### config.mk
export PLATFORM = ihp-sg13g2
export DESIGN_NAME = fifo_wr_arbiter
export DESIGN_NICKNAME = d
export VERILOG_FILES = /design/src/rtl/fifo_arb_pkg.sv /design/src/rtl/fifo_wr_arbiter_rr_pick.sv /design/src/rtl/fifo_wr_arbiter.sv
export SDC_FILE = /design/constraint.sdc
export NUM_CORES = 1
export LEC_CHECK = 0
export ABC_AREA = 1
export BUFFER_PORTS_ARGS = -buffer_cell sg13g2_buf_2
export CORE_MARGIN = 17
export CORE_UTILIZATION = 40
export DETAILED_ROUTE_END_ITERATION = 7
export SYNTH_ARGS = -nofsm -noshare
export SYNTH_HDL_FRONTEND = slang
export SYNTH_SLANG_ARGS = --single-unit
### constraint.sdc
create_clock -name clk -period 1.75 [get_ports clk]
set_input_delay 0.0875 -clock clk [delete_from_list [all_inputs] [get_ports clk]]
set_output_delay 0.0875 -clock clk [all_outputs]
set_load 0.02 [all_outputs]
### src/rtl/fifo_arb_pkg.sv
// Shared definitions for the FIFO write arbiter: state encodings, statistics
// counter width and a constant log2 helper used for index widths.
package fifo_arb_pkg;

  localparam logic ST_IDLE = 1'b0;
  localparam logic ST_OWN  = 1'b1;

  localparam int STAT_W = 16;

  typedef enum logic {
    S_IDLE = ST_IDLE,
    S_OWN  = ST_OWN
  } arb_state_e;

  // Width needed to index 'value' items; never less than one bit.
  function automatic int clog2(input int value);
    int r;
    r = 0;
    while ((1 << r) < value) r++;
    if (r == 0) r = 1;
    return r;
  endfunction

endpackage

### src/rtl/fifo_wr_arbiter_rr_pick.sv
// Rotating-priority encoder: returns the first set request at or after rr_ptr,
// wrapping from N_REQ-1 back to 0.
module rr_pick
  import fifo_arb_pkg::*;
#(
  parameter int N_REQ = 4
) (
  input  logic [N_REQ-1:0]        req,
  input  logic [clog2(N_REQ)-1:0] rr_ptr,
  output logic [clog2(N_REQ)-1:0] winner,
  output logic                    valid
);

  localparam int IDX_W = clog2(N_REQ);

  always_comb begin
    int idx;
    idx    = 0;
    winner = '0;
    valid  = 1'b0;
    for (int k = 0; k < N_REQ; k++) begin
      idx = int'(rr_ptr) + k;
      if (idx >= N_REQ) idx = idx - N_REQ;
      if (!valid && req[idx]) begin
        valid  = 1'b1;
        winner = IDX_W'(idx);
      end
    end
  end

endmodule

### src/rtl/fifo_wr_arbiter.sv
// Round-robin burst arbiter sharing one FIFO write port among N_REQ producers.
// Define FIFO_ARB_STATS_EN to add per-requester saturating grant counters (stat_cnt).
//
// state | meaning
// IDLE  | arbitrate from rr_ptr; a grant here starts a burst (or rotates if MAX_BURST==1)
// OWN   | locked to owner until MAX_BURST grants, owner drops req, or reset
module fifo_wr_arbiter
  import fifo_arb_pkg::*;
#(
  parameter int N_REQ      = 4,
  parameter int DATA_WIDTH = 8,
  parameter int MAX_BURST  = 2
) (
  input  logic                          clk,
  input  logic                          reset,
  input  logic [N_REQ-1:0]              req,
  input  logic [N_REQ*DATA_WIDTH-1:0]   req_data,
  output logic [N_REQ-1:0]              grant,
  input  logic                          fifo_full,
  output logic                          fifo_wr,
  output logic [DATA_WIDTH-1:0]         fifo_w_data,
  output logic [clog2(N_REQ)-1:0]       owner,
`ifdef FIFO_ARB_STATS_EN
  output logic [N_REQ*STAT_W-1:0]       stat_cnt,
`endif
  output logic                          busy
);

  localparam int         IDX_W      = clog2(N_REQ);
  localparam logic [7:0] BURST_LAST = 8'(MAX_BURST - 1);

  arb_state_e       state_q, state_d;
  logic [IDX_W-1:0] rr_ptr_q, rr_ptr_d;
  logic [IDX_W-1:0] owner_q, owner_d;
  logic [7:0]       burst_q, burst_d;
  logic [N_REQ-1:0] grant_c;
  logic [IDX_W-1:0] pick_idx;
  logic             pick_valid;

  function automatic logic [IDX_W-1:0] next_idx(input logic [IDX_W-1:0] i);
    return (i == IDX_W'(N_REQ - 1)) ? '0 : i + IDX_W'(1);
  endfunction

  rr_pick #(.N_REQ(N_REQ)) u_rr_pick (
    .req    (req),
    .rr_ptr (rr_ptr_q),
    .winner (pick_idx),
    .valid  (pick_valid)
  );

  always_comb begin
    state_d  = state_q;
    rr_ptr_d = rr_ptr_q;
    owner_d  = owner_q;
    burst_d  = burst_q;
    grant_c  = '0;
    case (state_q)
      S_IDLE: begin
        if (pick_valid && !fifo_full) begin
          grant_c[pick_idx] = 1'b1;
          owner_d           = pick_idx;
          if (MAX_BURST == 1) begin
            rr_ptr_d = next_idx(pick_idx);
          end else begin
            state_d = S_OWN;
            burst_d = 8'd1;
          end
        end
      end
      S_OWN: begin
        if (req[owner_q]) begin
          // A full FIFO only stalls the burst; the lock and count are kept.
          if (!fifo_full) begin
            grant_c[owner_q] = 1'b1;
            if (burst_q == BURST_LAST) begin
              state_d  = S_IDLE;
              rr_ptr_d = next_idx(owner_q);
              burst_d  = 8'd0;
            end else begin
              burst_d = burst_q + 8'd1;
            end
          end
        end else begin
          state_d  = S_IDLE;
          rr_ptr_d = next_idx(owner_q);
          burst_d  = 8'd0;
        end
      end
      default: state_d = S_IDLE;
    endcase
    if (reset) grant_c = '0;
  end

  always_ff @(posedge clk or posedge reset) begin
    if (reset) begin
      state_q  <= S_IDLE;
      rr_ptr_q <= '0;
      owner_q  <= '0;
      burst_q  <= 8'd0;
    end else begin
      state_q  <= state_d;
      rr_ptr_q <= rr_ptr_d;
      owner_q  <= owner_d;
      burst_q  <= burst_d;
    end
  end

  always_comb begin
    fifo_w_data = '0;
    for (int i = 0; i < N_REQ; i++) begin
      if (grant_c[i]) fifo_w_data = req_data[i*DATA_WIDTH +: DATA_WIDTH];
    end
  end

  assign grant   = grant_c;
  assign fifo_wr = |grant_c;
  assign owner   = owner_q;
  assign busy    = (state_q == S_OWN);

`ifdef FIFO_ARB_STATS_EN
  logic [N_REQ-1:0][STAT_W-1:0] stat_q;

  always_ff @(posedge clk or posedge reset) begin
    if (reset) begin
      stat_q <= '0;
    end else begin
      for (int i = 0; i < N_REQ; i++) begin
        if (grant_c[i] && (stat_q[i] != {STAT_W{1'b1}})) stat_q[i] <= stat_q[i] + 1'b1;
      end
    end
  end

  assign stat_cnt = stat_q;
`endif

endmodule

* Word-level counts from Yosys, hierarchy flattened
Cells that the tools add are included.
** Operators by class
- Equal/unequal tests :: 6
- Add/sub/neg operators :: 9
- Magnitude comparators :: 12
- Multiplexer cells :: 53
- Reductions and logical operators :: 14
- Bitwise gates (word level) :: 1
** Operators by type and width (count)
- less-than comparator 32 x 4 -> 1 bit, second input constant :: 4
- two-way mux 32 bit :: 4
- greater-or-equal comparator 32 x 4 -> 1 bit, second input constant :: 3
- subtractor 32 x 4 -> 32 bit, second input constant :: 3
- two-way mux 8 bit :: 8
- two-way mux 1 bit :: 19
- two-way mux 2 bit :: 8
- two-way mux 4 bit :: 4
- one-hot mux 8 bit (2 select lines) :: 1
- binary-select mux 1 bit (select 2 bit) :: 5
- adder 8 x 1 -> 8 bit, second input constant :: 1
- == test 8 x 1 -> 1 bit, second input constant :: 1
- one-hot mux 4 bit (2 select lines) :: 1
- adder 2 x 2 -> 3 bit, second input constant :: 2
- logical AND 1 bit :: 6
- less-than comparator 2 x 3 -> 1 bit, second input constant :: 2
- demux 1 bit (select 2 bit) :: 2
- greater-or-equal comparator 2 x 1 -> 1 bit, second input constant :: 2
- logical NOT 1 bit :: 4
- != test 2 bit, second input constant :: 2
- AND reduction 2 bit :: 2
- OR reduction 4 bit :: 1
- subtractor 2 x 3 -> 4 bit, second input constant :: 1
- adder 2 x 1 -> 3 bit, second input constant :: 1
- 8 further kinds :: 8
** Storage, ports and cells
- Output and inout port bits :: 16
- Logic and storage cells :: 99
- Flip-flop bits (word level) :: 13

* Longest topological paths before layout
Gate-level depths: netlist (run 1).
- Word-level depth :: 26
- Gate-level depth with buffers :: 16

* Cells and area by module
Synthesis (run 1) repeated with hierarchy kept, for this count alone.
** Second synthesis, totals
- Cell total of the unflattened synthesis :: 225
- Area, all modules :: 2503.8 um2
** Modules (own cells, without submodules)
- fifo_wr_arbiter :: instances 1, area each 2008.5 um2, cells each 174
- rr_pick :: instances 1, area each 495.3 um2, cells each 51

* Least setup slack after synthesis (run 1)
No wires, ideal clock.
- Path type :: register to output
- Start point :: register rr_ptr_q[0]
- End point :: output fifo_wr
- Path slack :: 0.317 ns
- Cell stages (with the launch flop) :: 13
- Path buffers :: 1
- Arrival :: 1.346 ns
- Path through :: dfrbpq_1 > buf_16 > nand2_2 > nand2_2 > nand2_2 > o21ai_1 > nor2_2 > inv_2 > a21oi_1 > a21oi_2 > nor2_1 > nor2_1 > nand3_1
** On the way
- Cells in the longest elaborated chain, start to end :: 23
- Elaborated cells on any way between the ends :: 51
- Those cells by class :: add/sub (7); order compare (6); mux (29); reduce/logical (9)
** RTL lines
- from (decl) :: RTL line fifo_wr_arbiter.sv:33 : logic [IDX_W-1:0] rr_ptr_q, rr_ptr_d;
- from (signal assigned) :: RTL line fifo_wr_arbiter.sv:102 : rr_ptr_q <= rr_ptr_d;
- branches (longest 19 deep; another with subtractor 32 x 4 -> 32 bit)
- two-way mux 4 bit * :: RTL line fifo_wr_arbiter.sv:59 : if (pick_valid && !fifo_full) begin
- one-hot mux 4 bit (2 select lines) * :: RTL line fifo_wr_arbiter.sv:57 : case (state_q)
- two-way mux 4 bit * :: RTL line fifo_wr_arbiter.sv:91 : if (reset) grant_c = '0;
- net grant[0] :: RTL line fifo_wr_arbiter.sv:18 : output logic [N_REQ-1:0] grant,
- OR reduction 4 bit * :: RTL line fifo_wr_arbiter.sv:116 : assign fifo_wr = |grant_c;
- to (decl) :: RTL line fifo_wr_arbiter.sv:20 : output logic fifo_wr,
Mark *: on every way through the listed nets, which the timed path passes. The select of a mux whose other input is x is not followed.

* Worst setup path in the final report (run 1)
- Start point :: register rr_ptr_q[0]
- End point :: output fifo_w_data[4]
** On the way
- Cells in the longest elaborated chain, start to end :: 26
- Elaborated cells on any way between the ends :: 54
- Those cells by class :: add/sub (7); order compare (6); mux (33); reduce/logical (8)
** RTL lines
- branches (longest 19 deep; another with subtractor 32 x 4 -> 32 bit)
- two-way mux 4 bit * :: RTL line fifo_wr_arbiter.sv:59
- one-hot mux 4 bit (2 select lines) * :: RTL line fifo_wr_arbiter.sv:57
- two-way mux 4 bit * :: RTL line fifo_wr_arbiter.sv:91
- two-way mux 8 bit (3 in series) :: RTL line fifo_wr_arbiter.sv:111 : if (grant_c[i]) fifo_w_data = req_data[i*DATA_WIDTH +: DATA_WIDTH];
- two-way mux 8 bit * :: RTL line fifo_wr_arbiter.sv:111
- to (decl) :: RTL line fifo_wr_arbiter.sv:21 : output logic [DATA_WIDTH-1:0] fifo_w_data,
Every way passes the cells marked *. The select of a mux whose other input is x is not followed.

==> impl_metrics.ini, run 1 <==
[route]
wl_per_cell_microns = 19.7
vias = 1674
vias_per_cell = 5.15
drt_iter0_drc = 65
wl_metal3_microns = 3110
first_pass_iters = 4
wl_microns = 6410
ant_nets = 0
drc_errors = 0
metal4_length_microns = 119
routedLengthmetal2_microns = 3180
top_layer = Metal4

[logic_synthesis]
synth_xor_area_frac = 0.0172
synth_comb_area_leader = simple AND/OR/NAND/NOR gates
synth_top_cell_by_area = dfrbpq_1
synth_compound_area_frac = 0.0868
syn_area_sq_mm = 0.00253
synth.mux.area_fraction = 0
synth-seq-cells = 13
syn_nets = 283
syn_area_per_cell_sq_um = 10.4
synth_seq_area_share = 0.252
yosysTopAreaCellShare = 0.252
synth-simple-area-share = 0.511
synthTopCellsByArea = dfrbpq_1, nor2_1, nor3_1
synthCells = 244
yosysMostFrequentCell = inv_1
yosys_warnings = 1
yosys.cell_types.count = 25
synth_top_cells_by_count = inv_1, nor2_1, nand2_1
ys.flop_type = dfrbpq_1

[setup_path]
cp_max_fo = 8
crit_buf_inv = 4
ff2ff_path_depth = 12
path_cells = buf_8 -> xor2_1 -> nor2_1 -> nor2_2 -> nand2_2 -> buf_1 -> nor2_2 -> nand2b_2 -> nor2_2 -> nor2_2 -> buf_8 -> nor3_2 -> nor2_1 -> nand2_1 -> buf_2
critPathRequiredTime_ns = 1.66
cpPeakStageDelay_ns = 0.24
path_depth = 15
cp-start-kind = flip-flop
cp.arrival_ns = 1.70
crit_type = flip-flop to output pin
crit_path_frequent_cell = nor2_2
critPathCaptureType = output pin
critPathSlowestCell = dfrbpq_2
cp_top_family = simple AND/OR/NAND/NOR gates

[sta]
drv_fanout = 0
fin_worst_skew_ns = 0.0107
fin_crit_ns = 1.79
hold_violations = 0
fmax_ghz = 0.560
rsz0062_at_grt = true
setup_violations = 8
fin_setup_tns_ns = -0.131
maxSlewHeadroom = 0.905
setup_ws_ns = -0.0367
drv_slew = 0
worst_pin_slew_ns = 0.237
fin_crit_sh = 1.02

[power]
clkPwrFrac = 0.063
power.leakage_nw = 176
power.share.combinational = 0.654
total_power_mw = 2.11
p_per_area_mw_per_mm2 = 604
power_frac_seq = 0.282
vdd_drop_max_mv = 5.12
p_sw_uw = 937
p_int_mw = 1.18
p_sw_frac = 0.443

[place]
io_buffer_count = 54
hpwlAfterDp_microns = 5000
place_congestion = 0.571

[global_routing]
grt_usage = 0.0661
grt_pass1_vias = 1735
antenna_found_initial = 0
grt_pass1_wl_microns = 9790
overflow = 0
grt_max_degree = 9

[hold_path]
hold_depth = 3
hold_path.class = input port to flip-flop

[die]
io_pins = 55
tapCellCount = 0
die_y_microns = 114
dieArea_sq_mm = 0.0129
rows = 20
start_util = 0.422
fp.coreArea_sq_mm = 0.00599
die_w_microns = 114

[clock_network]
cts-root-buf = buf_4
cts_max_path_buffers = 2
clk_latency_ns = 0.18
cts_buffers = 3
cts.sinks = 13
cts_tree = built
htree_num_levels = 1
clkTransAtPathRegs_ns = 0.06

[final_layout]
area_growth_pct = 38.4
n_fill_cell = 349
post-route-util = 0.585
seqCellArea_sq_um = 639
final_nets = 365
drive_above_1_share = 0.366
num_antenna_cells = 0
multi_input_area_sq_mm = 0.00173

[flow_run]
drv_cap = 0

[status]
status = complete, but fails checks
violations = setup timing
## per-stage QoR
stage / setup WS, ns / area [sq um] / hold slack [ns] / instances
3_3_place_gp: 0.0725 / 3070 / 0.278 / 307
3_5_place_dp: 0.0709 / 3070 / 0.282 / 307
6_report: -0.0367 / 3500 / 0.141 / 325
4_1_cts: 0.000579 / 3210 / 0.130 / 319
2_1_floorplan: 0.317 / 2530 / 0.224 / 244
5_1_grt: -0.168 / 3500 / 0.140 / 325
## registers in the layout (all words and copies together), names as in the netlist
register  flops
busy          1
owner         2
burst_q       8
rr_ptr_q      2
## per-layer routing
layer   track usage  vias up
Metal1            -      935
Metal2        0.142      713
Metal3        0.124       26
Metal4            0        0
Metal5            0        -
## cells in the final DEF (no fill, tap or decap), drive strengths merged
| master | instances |
|---|---|
| a221oi | 1 |
| nor3 | 31 |
| nor2 | 51 |
| dfrbpq | 13 |
| buf | 84 |
| nor2b | 10 |
| xor2 | 1 |
| a21oi | 10 |
| inv | 50 |
| o21ai | 10 |
| xnor2 | 2 |
| nand4 | 4 |
| and2 | 1 |
| nand2b | 1 |
| nor4 | 2 |
| nand3b | 1 |
| nand2 | 42 |
| nand3 | 10 |
| a21o | 1 |
## worst min-delay path, delay by kind of cell
family                 cells  cell delay, ns
buffers and inverters      1            0.07
AO/OA/AOI/OAI              1            0.07
AND/OR/NAND/NOR            1            0.03
## power groups by stage
| stage | logic (mW) | registers, mW | clock network (mW) |
|---|---|---|---|
| final | 1.38 | 0.597 | 0.134 |
| after global placement | 1.09 | 0.606 | 0 |
| after CTS | 1.17 | 0.598 | 0.138 |
| after global routing | 1.52 | 0.610 | 0.148 |
| after floorplan | 0.745 | 0.607 | 0 |
| after detailed placement | 1.07 | 0.606 | 0 |
## layout make-up
| cell class | count | share of cell area |
|---|---|---|
| Clock buffer | 3 | 0.0124 |
| Clock inverter | 1 | 0.00156 |
| Inverter | 49 | 0.0772 |
| Multi-Input combinational cell | 178 | 0.493 |
| Sequential cell | 13 | 0.182 |
| Timing Repair Buffer | 81 | 0.233 |
## final timing paths
kind	startpoint	to	slack (ns)
max in group asynchronous	reset	burst_q[6]	1.05
setup reg to reg	owner[0]	burst_q[5]	0.28
hold / removal	fifo_full	busy	0.14
min in group asynchronous	reset	rr_ptr_q[0]	0.46
hold reg to reg	burst_q[2]	burst_q[2]	0.30
setup / recovery	rr_ptr_q[0]	fifo_w_data[4]	-0.04
## what timing repair did
item                       CTS  global route
hold buffers                 0             0
resized for setup            7            38
pin swaps                    5            19
setup buffers                8             7
setup endpoints to repair   11            11
## cell families after synthesis
| logic type | count (synthesis) |
|---|---|
| compound gates | 22 |
| xor+xnor | 3 |
| buf+inv | 53 |
| flops | 13 |
| simple gates | 153 |
Note: power is estimated with default switching activity, not from simulation.
==> run 2: changes to the inputs <==
- clock period: 1.75 -> 2.21 ns (I/O delays scaled with it)
==> run 2 against run 1 <==
Against the previous run:
- the flow now finishes without violations
- global-route usage is 0.41 points lower
- register-to-register slack better by 0.47 ns
- final cell count is 4.9% lower
- design area is 12% lower
- combinational power is 40% lower
- sequential power is 20% lower
- die area stayed put
- count of clock-buffer cells in the layout stayed put
- hold slack better by 0.014 ns
- clock power is 23% lower
==> impl_metrics.ini, run 2 (synthesized netlist as in run 1, its figures left out) <==
[status]
status = finished clean

[place]
place_congestion = 0.597
dpl.cell_count = 305
hpwlAfterDp_microns = 5000
io_buffer_count = 54

[die]
die_y_microns = 114
dieArea_sq_mm = 0.0129
tapCellCount = 0
die_w_microns = 114
io_pins = 55
rows = 20
fp.coreArea_sq_mm = 0.00599
start_util = 0.422

[sta]
drv_fanout = 0
setup_violations = 0
worst_pin_slew_ns = 0.223
fin_setup_tns_ns = 0
fin_crit_sh = 0.901
fmax_ghz = 0.502
fin_crit_ns = 1.99
maxSlewHeadroom = 0.911
rsz0062_at_grt = false
hold_violations = 0
fin_worst_skew_ns = 0.00610
drv_slew = 0

[global_routing]
metal3_usage = 0.105
overflow = 0
grt_usage = 0.0620
metal4_usage = 0
antenna_found_initial = 0
grt.busiest_layer = Metal2
grt_max_degree = 9
use_metal2 = 0.148
grt_pass1_vias = 1575
grt_pass1_wl_microns = 9120

[route]
vias = 1564
wl_per_cell_microns = 18.8
first_pass_iters = 4
wl_microns = 5810
ant_nets = 0
wl_metal3_microns = 2700
drc_errors = 0
metal4_length_microns = 51
drt_iter0_drc = 70
vias_per_cell = 5.06
routedLengthmetal2_microns = 3060

[setup_path]
cp-start-kind = flip-flop
cp.arrival_ns = 1.88
critPathRequiredTime_ns = 2.10
crit_type = flip-flop to output pin
cp_max_fo = 8
critPathCaptureType = output pin

[clock_network]
cts_max_path_buffers = 2
cts_tree = built
ctsHoldBuffers = 0
cts_buffers = 3
htree_num_levels = 1
cts.sinks = 13
clk_latency_ns = 0.18
clkTransAtPathRegs_ns = 0.05
cts_resized = 0
cts_setup_buffers = 0
cts-root-buf = buf_4

[final_layout]
drive_above_1_share = 0.249
area_growth_pct = 21.8
layout_commonest_cell = buf_2
fin_cells = 309
regMostFlops = burst_q
largest_reg_flops = 8
post-route-util = 0.515
final_nets = 349
layout_common_cells = buf_2, inv_1, nor2_1
num_antenna_cells = 0

[hold_path]
hold_path.class = input port to flip-flop

[flow_run]
drv_cap = 0

[power]
power.leakage_nw = 192
vdd_drop_max_mv = 3.30
p_per_area_mw_per_mm2 = 456
## run 2: cell count changes in the layout (fill, tap and decap cells not counted), moves of 5 or more
cell     delta
nor3_1     +13
nor3_2     -13
nor2_1      +9
nor2_2      -9
buf_1       -8
buf_8       -8
nand2_1     +5
nand2_2     -5
## run 2: cell type report
class	instances	area, sq um
Fill cell	385	2910
Sequential cell	13	637
Inverter	49	270
Clock inverter	1	5.44
Multi-Input combinational cell	178	1550
Timing Repair Buffer	65	570
Clock buffer	3	43.5
## run 2: path summary, 6_finish.rpt
kind	from	endpoint	slack (ns)	cells after the start
worst max register to register	owner[0]	burst_q[5]	0.75	11
max in group asynchronous	reset	burst_q[2]	1.50	4
worst min-delay path	fifo_full	busy	0.16	3
worst max-delay path	rr_ptr_q[0]	fifo_w_data[7]	0.22	14
worst min register to register	burst_q[2]	burst_q[2]	0.30	2
min in group asynchronous	reset	rr_ptr_q[1]	0.25	2
## run 2: through the flow
step	instance area, sq um	hold WS [ns]	power, mW	setup WS, ns
final	3080	0.155	1.41	0.219
after CTS	3080	0.144	1.41	0.232
after global placement	3030	0.280	1.31	0.477
after global routing	3080	0.153	1.52	0.0315
after detailed placement	3030	0.290	1.30	0.439
after floorplan	2530	0.247	1.07	0.754
## run 2: power breakdown
group          total [mW]  internal, mW  switching, mW
logic               0.826         0.294          0.531
registers           0.477         0.417         0.0597
clock network       0.103        0.0515         0.0517
## run 2: critical path, cell delays in order, from the launching register on
cell and delay [ns]:
dfrbpq_1 0.28, buf_1 0.19, xor2_1 0.19, nand2_1 0.09, nand3_1 0.06, nand3_1 0.12
a21oi_1 0.16, nand2_1 0.07, nand2_1 0.05, nand2_2 0.07, buf_1 0.15, nor2b_1 0.09
nor2_1 0.05, nand2_1 0.04, buf_2 0.10
## run 2: metal layers
layer	share of wire	up-vias
Metal1	-	902
Metal5	0	-
Metal2	0.53	650
Metal4	0.0088	0
Metal3	0.47	12
==> run 3: changes to the inputs <==
- clock period: 2.21 -> 2.5 ns (I/O delays scaled with it)
==> run 3 against run 2 <==
Against the previous run:
- die area unchanged
- register-to-register slack better by 0.30 ns
- final cell count unchanged
- utilization unchanged
- clock skew down 0.0058 ns
- critical path depth up 1
- hold slack better by 0.023 ns
- non-clock buffer count unchanged
- sequential cell count unchanged
- combinational power down 11%
==> impl_metrics.ini, run 3 (synthesized netlist as in run 1, its figures left out) <==
[clock_network]
clk_latency_ns = 0.17
htree_num_levels = 1
cts_resized = 0
cts_buffers = 3
cts_setup_buffers = 0
clkTransAtPathRegs_ns = 0.05
cts_tree = built
cts_max_path_buffers = 2
cts-root-buf = buf_4
ctsHoldBuffers = 0
cts.sinks = 13

[die]
start_util = 0.422
die_y_microns = 114
io_pins = 55
tapCellCount = 0
die_w_microns = 114
rows = 20
dieArea_sq_mm = 0.0129
fp.coreArea_sq_mm = 0.00599

[hold_path]
hold_path.class = input port to flip-flop

[setup_path]
cp_max_fo = 7
cp_top_family = simple AND/OR/NAND/NOR gates
cp.arrival_ns = 1.94
cp-start-kind = flip-flop
path_cells = buf_1 -> inv_2 -> nand2_1 -> nand2_2 -> nand2_2 -> o21ai_1 -> nor2_2 -> nand3_1 -> nor2_1 -> nor2b_2 -> buf_1 -> nor3_1 -> nor2_1 -> nand2_1 -> buf_2
critPathSlowestCell = dfrbpq_1
crit_type = flip-flop to output pin
crit_buf_inv = 4
critPathRequiredTime_ns = 2.38
cpPeakStageDelay_ns = 0.25
critPathCaptureType = output pin

[global_routing]
grt_usage = 0.0628
grt_max_degree = 9
antenna_found_initial = 0
overflow = 0
grt_pass1_vias = 1651
grt_pass1_wl_microns = 9460

[power]
p_per_area_mw_per_mm2 = 402
vdd_drop_max_mv = 6.73
power.leakage_nw = 192

[route]
drc_errors = 0
vias_per_cell = 5.26
vias = 1626
wl_per_cell_microns = 18.4
first_pass_iters = 4
wl_metal3_microns = 2690
drt_iter0_drc = 103
routedLengthmetal2_microns = 2920
metal4_length_microns = 73
ant_nets = 0
wl_microns = 5690

[final_layout]
final_design_area_no_fill_sq_mm = 0.00308
seqCellArea_sq_um = 637
multi_input_area_sq_mm = 0.00155
area_growth_pct = 21.8
drive_above_1_share = 0.249
regMostFlops = burst_q
num_antenna_cells = 0
final_nets = 349
layout_commonest_cell = buf_2
largest_reg_flops = 8
layout_common_cells = buf_2, inv_1, nor2_1
n_fill_cell = 385

[sta]
maxSlewHeadroom = 0.910
rsz0062_at_grt = false
fin_crit_sh = 0.826
drv_slew = 0
drv_fanout = 0
setup_violations = 0
worst_pin_slew_ns = 0.226
fmax_ghz = 0.485
hold_violations = 0
fin_crit_ns = 2.06
fin_setup_tns_ns = 0
fin_worst_skew_ns = 0.000318

[place]
place_congestion = 0.586
io_buffer_count = 54
hpwlAfterDp_microns = 4860
dpl_cell_area_sq_mm = 0.00303

[flow_run]
drv_cap = 0

[status]
status = finished clean
[run 3: cell counts in the layout (fill, tap and decap cells not counted)]
No cell type changed its count.
[run 3: per-layer routing]
layer | GRT usage | part of all wire | up-vias
Metal5 | 0 | 0 | -
Metal1 | - | - | 904
Metal3 | 0.110 | 0.47 | 18
Metal4 | 0.000744 | 0.013 | 0
Metal2 | 0.145 | 0.51 | 704
[run 3: report_power, final]
part / switching (mW) / internal (mW)
clock: 0.0439 / 0.0455
sequential: 0.0469 / 0.369
combinational: 0.472 / 0.260
total: 0.562 / 0.675
[run 3: through the flow]
stage / hold WS [ns] / instances / utilization / setup slack [ns] / total power [mW]
6_report: 0.178 / 309 / 0.515 / 0.436 / 1.24
5_1_grt: 0.189 / 309 / 0.515 / 0.217 / 1.35
4_1_cts: 0.173 / 309 / 0.515 / 0.433 / 1.24
3_5_place_dp: 0.282 / 305 / 0.506 / 0.644 / 1.15
3_3_place_gp: 0.279 / 305 / 0.506 / 0.683 / 1.15
2_1_floorplan: 0.261 / 244 / - / 1.03 / 0.947
[run 3: final timing paths]
kind                                        to  slack, ns   startpoint  depth (start not counted)
worst min-delay path                      busy       0.18    fifo_full                          3
worst min register to register      burst_q[2]       0.30   burst_q[2]                          2
max in group asynchronous           burst_q[2]       1.75        reset                          4
min in group asynchronous          rr_ptr_q[1]       0.29        reset                          2
worst max register to register      burst_q[5]       1.05     owner[0]                         11
worst max-delay path            fifo_w_data[7]       0.44  rr_ptr_q[0]                         15
[run 3: tightest hold or removal path, cell delays in order]
cell and delay [ns]:
buf_2 0.06, o21ai_1 0.07, nand2_1 0.03
[run 3: final cells by class]
class	count	area share
Clock buffer	3	0.0141
Clock inverter	1	0.00177
Inverter	49	0.0878
Multi-Input combinational cell	178	0.505
Sequential cell	13	0.207
Timing Repair Buffer	65	0.185
